==> src/rtl/fpu_sqrt_writeback.sv <==
`default_nettype none
// ============================================================================
//  Module   : fpu_sqrt_writeback
//  Purpose  : Commit stage for the single-precision sqrt unit. Buffers each
//             result with its destination register and status flags, writes
//             it back through the FP register-file port when granted,
//             replaces invalid results with the canonical quiet NaN and
//             accrues sticky fflags.
//  Revision : 1.0  initial release
// ============================================================================
module fpu_sqrt_writeback #(
   parameter int DEPTH = 2,
   parameter int AW    = 5
) (
   input  logic                  clk,
   input  logic                  rst,
   // producer side
   input  logic                  in_valid,
   output logic                  in_ready,
   input  logic [31:0]           in_result,
   input  logic                  in_overflow,
   input  logic                  in_underflow,
   input  logic                  in_exception,
   input  logic [AW-1:0]         in_rd,
   input  logic                  flush,
   // register-file write port
   output logic                  rf_req,
   input  logic                  rf_grant,
   output logic                  rf_we,
   output logic [AW-1:0]         rf_waddr,
   output logic [31:0]           rf_wdata,
   // fflags CSR
   input  logic                  fflags_we,
   input  logic [4:0]            fflags_wdata,
   output logic [4:0]            fflags,
   output logic [$clog2(DEPTH):0] count
);

   localparam int          c_IW   = $clog2(DEPTH);
   localparam logic [31:0] c_QNAN = 32'h7FC0_0000;

   // Pointers carry one extra wrap bit so full and empty are distinguishable.
   logic [c_IW:0]   r_wptr;
   logic [c_IW:0]   r_rptr;

   // Entry storage; flag slot packs {exception, overflow, underflow}.
   logic [31:0]     r_result [DEPTH];
   logic [AW-1:0]   r_rd     [DEPTH];
   logic [2:0]      r_flg    [DEPTH];

   logic [4:0]      r_fflags;

   logic            w_empty;
   logic            w_full;
   logic            w_push;
   logic            w_pop;
   logic [c_IW-1:0] w_head;
   logic [c_IW-1:0] w_tail;
   logic [2:0]      w_head_flg;
   logic [4:0]      w_commit_flags;

   assign w_head  = r_rptr[c_IW-1:0];
   assign w_tail  = r_wptr[c_IW-1:0];
   assign w_empty = (r_wptr == r_rptr);
   assign w_full  = (r_wptr[c_IW] != r_rptr[c_IW]) &&
                    (r_wptr[c_IW-1:0] == r_rptr[c_IW-1:0]);

   // Full blocks a push even when a pop happens in the same cycle, and a
   // flush suppresses both push and commit.
   assign w_push  = in_valid && !w_full && !flush;
   assign w_pop   = !w_empty && rf_grant && !flush;

   assign in_ready = !w_full;
   assign rf_req   = !w_empty;
   assign rf_we    = w_pop;
   assign count    = r_wptr - r_rptr;
   assign fflags   = r_fflags;

   assign w_head_flg = r_flg[w_head];

   // Head data is forced to zero while empty so nothing stale leaks out,
   // including right after an asynchronous reset.
   assign rf_waddr = w_empty ? '0    : r_rd[w_head];
   assign rf_wdata = w_empty ? 32'd0 :
                     (w_head_flg[2] ? c_QNAN : r_result[w_head]);

   // Flags contributed by a commit, laid out as {NV, DZ, OF, UF, NX}.
   assign w_commit_flags = w_pop ? {w_head_flg[2], 1'b0, w_head_flg[1], w_head_flg[0], 1'b0}
                                 : 5'd0;

   // Entry storage is written at the tail on every accepted push.
   always_ff @(posedge clk) begin
      if (w_push) begin
         r_result[w_tail] <= in_result;
         r_rd[w_tail]     <= in_rd;
         r_flg[w_tail]    <= {in_exception, in_overflow, in_underflow};
      end
   end

   // Pointer update: flush empties the buffer, otherwise push/pop advance.
   always_ff @(posedge clk or posedge rst) begin
      if (rst) begin
         r_wptr <= '0;
         r_rptr <= '0;
      end else if (flush) begin
         r_rptr <= r_wptr;
      end else begin
         if (w_push) r_wptr <= r_wptr + (c_IW+1)'(1);
         if (w_pop)  r_rptr <= r_rptr + (c_IW+1)'(1);
      end
   end

   // Sticky fflags: a CSR write replaces the accrued value, but a commit in
   // the same cycle still contributes its flags.
   always_ff @(posedge clk or posedge rst) begin
      if (rst) begin
         r_fflags <= 5'd0;
      end else if (fflags_we) begin
         r_fflags <= fflags_wdata | w_commit_flags;
      end else begin
         r_fflags <= r_fflags | w_commit_flags;
      end
   end

endmodule
`default_nettype wire

==> config.mk <==
export PLATFORM = ihp-sg13g2
export DESIGN_NAME = fpu_sqrt_writeback
export DESIGN_NICKNAME = d
export VERILOG_FILES = /design/src/rtl/fpu_sqrt_writeback.sv
export SDC_FILE = /design/constraint.sdc
export NUM_CORES = 1
export LEC_CHECK = 0
export BUFFER_PORTS_ARGS = -buffer_cell sg13g2_buf_2
export CORE_ASPECT_RATIO = 1.75
export CORE_UTILIZATION = 52
export CTS_BUF_LIST = sg13g2_buf_8
export CTS_CLUSTER_SIZE = 8
export DETAILED_ROUTE_END_ITERATION = 10
export PLACE_DENSITY = 0.89
export SYNTH_ARGS = -nofsm -noshare
export SYNTH_HDL_FRONTEND = slang
export SYNTH_SLANG_ARGS = --single-unit
==> constraint.sdc <==
create_clock -name clk -period 1.2 [get_ports clk]
set_clock_uncertainty 0.2 [all_clocks]
set_input_delay 0.06 -clock clk [delete_from_list [all_inputs] [get_ports clk]]
set_output_delay 0.06 -clock clk [all_outputs]
set_load 0.01 [all_outputs]
==> reports/results.ini, run 1 <==
[clocking]
clock_latency_ns=0.24
numCtsBuffers=17
clockBufferDepth=2
clk_pin_slew_worst_paths_ns=0.04
cts_tree=done
clock-root-buffer=buf_8
h-tree-depth=4
clock-sinks=89

[power_and_ir_drop]
internal_power_mw=12.4
powerDensity_nw_per_um2=1390
p_sw_mw=5.97
switching_share=0.325
p_leak_nw=368
combPwrFrac=0.551
pwr-share-clk=0.103
ir_worst_vdd_v=0.0270
pwr-share-seq=0.345

[sta]
worstMarginPinSlew_ns=0.196
post-route-period-util=1.20
setup_violations=121
fmax_ghz=0.695
period_needed_ns=1.44
drv_fanout=1
finalSetupTns_ns=-16.01
whs_ns=0.0566
fin_ws_ns=-0.238
finalHoldViolCount=0
rsz0062_at_grt=true
relSlewSlack=0.922
slew_violations=0

[layout]
nets=871
fin_cells=833
synthToLayoutAreaGrowth_pct=49.6
layout-drive-gt1-share=0.279
antennaDiodeCount=0
postLayoutCoreUtil=0.794
final_common_cell=buf_2
final_cell_mix=114 x buf_2, 85 x dfrbpq_1, 80 x tiehi

[drt]
via_per_inst=6.34
drt_first_pass_iters=5
finalWirelength_mm=23.9
wl_per_cell_um=28.7
drc_errors=0
ant_nets=0
drtIter0Drc=521
num_vias=5278

[critical_path]
crit_type=flop to primary output
cp-start-kind=flop
cp.arrival_ns=1.18
critPathLaunch=r_wptr[1]$_DFFE_PP0P_
cp-end-kind=primary output
path_max_fanout=6
rr_endpoint=r_result[0][30]$_DFFE_PP_
endpoint=rf_wdata[3]
rrSetupSlack_ns=-0.19
reg2reg_from=r_wptr[1]$_DFFE_PP0P_
worst-r2r-cell-count=8
required_ns=0.94

[global_routing]
grt_pass1_vias=5158
grt-busiest-layer=Metal2
antenna_found_initial=0
gr-total-overflow=0
gr-usage-metal2=0.340
metal3_usage=0.143
grt_usage=0.118
grt_max_degree=17
gr-usage-metal4=0.0131
grt_pass1_wl_mm=36.4

[floorplan]
core-area_um2=16700
fp.dieH_um=208
start_util=0.531
io_pins=98
tap_cells=0
die_x_um=134
die_area_um2=27800
rows=45

[placement]
place_inst=720
hpwl_mm=15.5
io_buffers=97
gp_congestion=0.503

[job]
cap_violations=0

[yosys]
synthCells=508
ys_seq_area_frac=0.491
yosys.area.top_type_share=0.491
synthFlopType=dfrbpq_1
ys_warn_count=1
yosys.area.top_type=dfrbpq_1
ys_seq_elements=89
mappedNetlistArea_um2=8880
synth_cell_types=28
yosys-top-cells-area=dfrbpq_1 49%, mux2_1 8.6%, a221oi_1 6.5%, a21oi_1 5.2%, o21ai_1 5.2%
syn_avg_cell_area_um2=17.5

[min_path]
hp-class=input pin to flop

[status]
violations=fanout limit, setup timing
status=complete, but fails checks

[logic make-up (layout without fill, tap and decap cells)]
| kind of cell | Yosys count | in the layout | synth area share |
|---|---|---|---|
| AOI/OAI and AO/OA | 148 | 148 | 0.178 |
| and+or+nand+nor | 166 | 166 | 0.165 |
| buffers and inverters | 57 | 303 | 0.0707 |
| muxes | 43 | 43 | 0.0881 |
| other | 1 | 80 | 0.000817 |
| DFF | 89 | 89 | 0.491 |
| xor gates and xnor gates | 4 | 4 | 0.00654 |
[power groups by stage]
| stage | sequential, mW | combinational, mW | clock (mW) |
|---|---|---|---|
| floorplan | 6.11 | 4.08 | 0 |
| global placement | 6.22 | 6.52 | 0 |
| detailed placement | 6.31 | 6.73 | 0 |
| CTS | 6.29 | 8.97 | 1.91 |
| global route | 6.43 | 10.8 | 2.05 |
| finish | 6.35 | 10.2 | 1.90 |
[metal layers]
layer	vias up	wire length, um
Metal1	2450	-
Metal2	2470	13200
Metal3	352	8290
Metal4	6	2320
Metal5	-	46
[how the worst min path moves through the flow]
stage                        from                         to  cells after the start
finish                   in_valid      r_wptr[0]$_DFFE_PP0P_                      5
global placement    in_result[11]  r_result[0][11]$_DFFE_PP_                      3
floorplan            in_underflow      r_flg[0][0]$_DFFE_PP_                      2
global route             in_valid      r_wptr[0]$_DFFE_PP0P_                      5
CTS                      in_valid      r_wptr[0]$_DFFE_PP0P_                      5
detailed placement   in_result[3]   r_result[0][3]$_DFFE_PP_                      3
[flip-flops by register name, indices dropped and copies added (netlist names)]
| register | flops |
|---|---|
| r_flg | 6 |
| r_wptr | 2 |
| r_rd | 10 |
| r_rptr | 2 |
| r_result | 64 |
| fflags | 5 |
[cells in the mapped netlist, types with 2 or more instances]
library cell / number
buf_1: 32
buf_8: 7
nor2b_1: 44
xnor2_1: 3
mux2_1: 42
a21o_1: 4
nor2_1: 29
inv_1: 6
and2_1: 41
nand2b_1: 5
nor2_2: 2
a21oi_1: 51
nand3_1: 40
a221oi_1: 40
nor3_1: 2
dfrbpq_1: 89
o21ai_1: 51
buf_4: 3
buf_16: 2
buf_2: 7
[worst max-delay path: stages, from the launching register on]
cell      delay, ns
dfrbpq_2       0.20
buf_2          0.08
xnor2_1        0.14
a21o_1         0.17
buf_8          0.11
buf_16         0.08
nor2_2         0.06
buf_2          0.10
[what timing repair did]
item / 4_1_cts / 5_1_grt
pin swaps: 52 / 36
resized for setup: 94 / 31
endpoints found under the hold margin: 92 / 0
setup buffers: 18 / 12
hold buffers: 54 / 0
setup endpoints to repair: 70 / 122
[final cells by class]
| class | count | area [um^2] |
|---|---|---|
| Sequential cell | 89 | 4370 |
| Multi-Input combinational cell | 361 | 4060 |
| Timing Repair Buffer | 265 | 3750 |
| Fill cell | 561 | 3450 |
| Tie cell | 80 | 581 |
| Clock buffer | 17 | 401 |
| Clock inverter | 15 | 81.6 |
| Inverter | 6 | 49.0 |
[metrics by stage]
stage | total power [mW] | setup slack, ns | cell area, um^2
finish | 18.4 | -0.238 | 13300
global route | 19.3 | -0.295 | 13300
CTS | 17.2 | -0.177 | 12900
detailed placement | 13.0 | -0.0824 | 10700
global placement | 12.7 | -0.0174 | 10700
floorplan | 10.2 | -0.0166 | 9450
(Power assumes the default switching activity.)
==> run 2: changes to the inputs <==
==> config.mk (replaced) <==
export PLATFORM = ihp-sg13g2
export DESIGN_NAME = fpu_sqrt_writeback
export DESIGN_NICKNAME = d
export VERILOG_FILES = /design/src/rtl/fpu_sqrt_writeback.sv
export SDC_FILE = /design/constraint.sdc
export NUM_CORES = 1
export LEC_CHECK = 0
export CORE_ASPECT_RATIO = 1.75
export CORE_UTILIZATION = 55
export CTS_BUF_LIST = sg13g2_buf_8
export CTS_CLUSTER_SIZE = 8
export DETAILED_ROUTE_END_ITERATION = 10
export DONT_BUFFER_PORTS = 1
export PLACE_DENSITY = 0.85
export SYNTH_ARGS = -nofsm -noshare
export SYNTH_HDL_FRONTEND = slang
export SYNTH_SLANG_ARGS = --single-unit
==> run 2 against run 1 <==
The flow still finishes with violations (fanout limit, setup timing); wire length is 2.9% lower; maximum frequency up 7.8%; critical path depth is 2 lower; critical path type unchanged; critical endpoint is now rf_wdata[7]; highest routed layer is now Metal4.
==> reports/results.ini, run 2 (same netlist as run 1, synthesis figures left out) <==
[layout]
final_common_cell=dfrbpq_1
largest_reg_flops=64
layout-drive-gt1-share=0.191
top_register=r_result
final_cell_mix=85 x dfrbpq_1, 80 x tiehi, 79 x buf_1
postLayoutCellArea_um2=12600
nets=811
antennaDiodeCount=0
synthToLayoutAreaGrowth_pct=41.9
largestRegisters=r_result (64), r_rd (10), r_flg (6)
n_fill_cell=564

[clocking]
cts_tree=done
clock-sinks=89
h-tree-depth=4
clk_pin_slew_worst_paths_ns=0.03
clock_latency_ns=0.24
clock-root-buffer=buf_8
numCtsBuffers=17
clockBufferDepth=2

[sta]
whs_ns=0.0577
setup_violations=118
worstMarginPinSlew_ns=0.186
fmax_ghz=0.750
finalHoldViolCount=0
period_needed_ns=1.33
post-route-period-util=1.11
relSlewSlack=0.926
slew_violations=0
drv_fanout=1
rsz0062_at_grt=true
fin_ws_ns=-0.134

[global_routing]
grt_max_degree=17
gr-usage-metal4=0.00600
antenna_found_initial=0
grt_pass1_wl_mm=34.4
gr-usage-metal2=0.351
gr-total-overflow=0
metal3_usage=0.139
grt-busiest-layer=Metal2
grt_pass1_vias=4672
grt_usage=0.117

[critical_path]
crit_family=flip-flops
crit_type=flop to primary output
crit_chain=mux2_1 > a21o_1 > buf_8 > buf_1 > nor2_2
crit_slowest_cell=dfrbpq_2
required_ns=0.94
path_max_fanout=8
cp.arrival_ns=1.07
worst-r2r-cell-count=8
cp_slowest_stage_delay_ns=0.23
cp-start-kind=flop
cp-end-kind=primary output
cp.depth=5
crit_buf_inv=2

[floorplan]
die_area_um2=26600
fp.dieH_um=203
rows=44
start_util=0.559
io_pins=98
die_x_um=131
core-area_um2=15900
tap_cells=0

[power_and_ir_drop]
powerDensity_nw_per_um2=1360
p_leak_nw=341
ir_worst_vdd_v=0.0150

[min_path]
hp-class=input pin to flop
hold_depth=4

[placement]
place_worst_setup_slack_ns=-0.145
hpwl_mm=15.2
io_buffers=0
dpl_cell_area_um2=10100
gp_congestion=0.530

[drt]
via_per_inst=6.46
num_vias=4944
ant_nets=0
wl_per_cell_um=30.3
drt_first_pass_iters=4
finalWirelength_mm=23.2
drtIter0Drc=486
drc_errors=0

[status]
status=complete, but fails checks
violations=fanout limit, setup timing

[job]
cap_violations=0

-- run 2: changes by cell type in the layout (fill, tap and decap cells not counted), sizes merged --
cell and delta:
buf -60, inv -8, dlygate4sd2 +2, dlygate4sd3 -2
-- run 2: where the power goes --
part,switching [mW],total (mW),internal (mW)
Sequential,0.625,6.37,5.74
Clock,0.769,1.82,1.05
Combinational,4.23,8.94,4.71
Total,5.62,17.1,11.5
-- run 2: routing by layer --
metal,up-vias,wire length [um]
Metal5,-,0
Metal4,0,1570
Metal3,268,8020
Metal2,2346,13600
Metal1,2330,-
-- run 2: final cells by class --
type,count,area (um^2),area share
sequential,89,4370,0.347
multi-input combinational,361,4080,0.324
timing repair buffer,205,3090,0.246
tie,80,581,0.0461
clock buffer,17,401,0.0318
inverter,6,39.9,0.00317
clock inverter,7,38.1,0.00302
-- run 2: path summary, 6_finish.rpt --
| kind | startpoint | end | slack (ns) |
|---|---|---|---|
| worst max register to register | r_wptr[1]$_DFFE_PP0P_ | r_result[0][31]$_DFFE_PP_ | -0.11 |
| worst min register to register | r_result[1][24]$_DFFE_PP_ | r_result[1][24]$_DFFE_PP_ | 0.12 |
| max in group asynchronous | rst | r_rptr[0]$_DFFE_PP0P_ | 0.29 |
| worst max-delay path | r_rptr[0]$_DFFE_PP0P_ | rf_wdata[7] | -0.13 |
| min in group asynchronous | rst | fflags[4]$_DFF_PP0_ | 0.27 |
| worst min-delay path | in_valid | r_rd[0][1]$_DFFE_PP_ | 0.06 |
-- run 2: metrics by stage --
step	TNS, ns	power [mW]	util	instances
5_1_grt	-15.06	17.9	0.793	765
4_1_cts	-6.31	16.2	0.772	755
2_1_floorplan	-0.635	10.2	-	587
3_5_place_dp	-2.62	12.5	0.638	659
6_report	-8.07	17.1	0.793	765
3_3_place_gp	-0.0424	12.2	0.637	657
-- run 2: worst register-to-register path, stage by stage, from the launching register on --
cell,delay [ns]
dfrbpq_2,0.19
buf_2,0.08
xnor2_1,0.11
buf_2,0.11
buf_8,0.08
nor2_2,0.09
buf_8,0.13
buf_8,0.09
o21ai_1,0.07
-- run 2: timing repair --
item,in CTS,in global routing
hold buffers,54,0
hold endpoints to repair,94,0
endpoints found under the setup margin,77,124
pin swaps,52,25
setup buffers,18,13
resized for setup,94,39
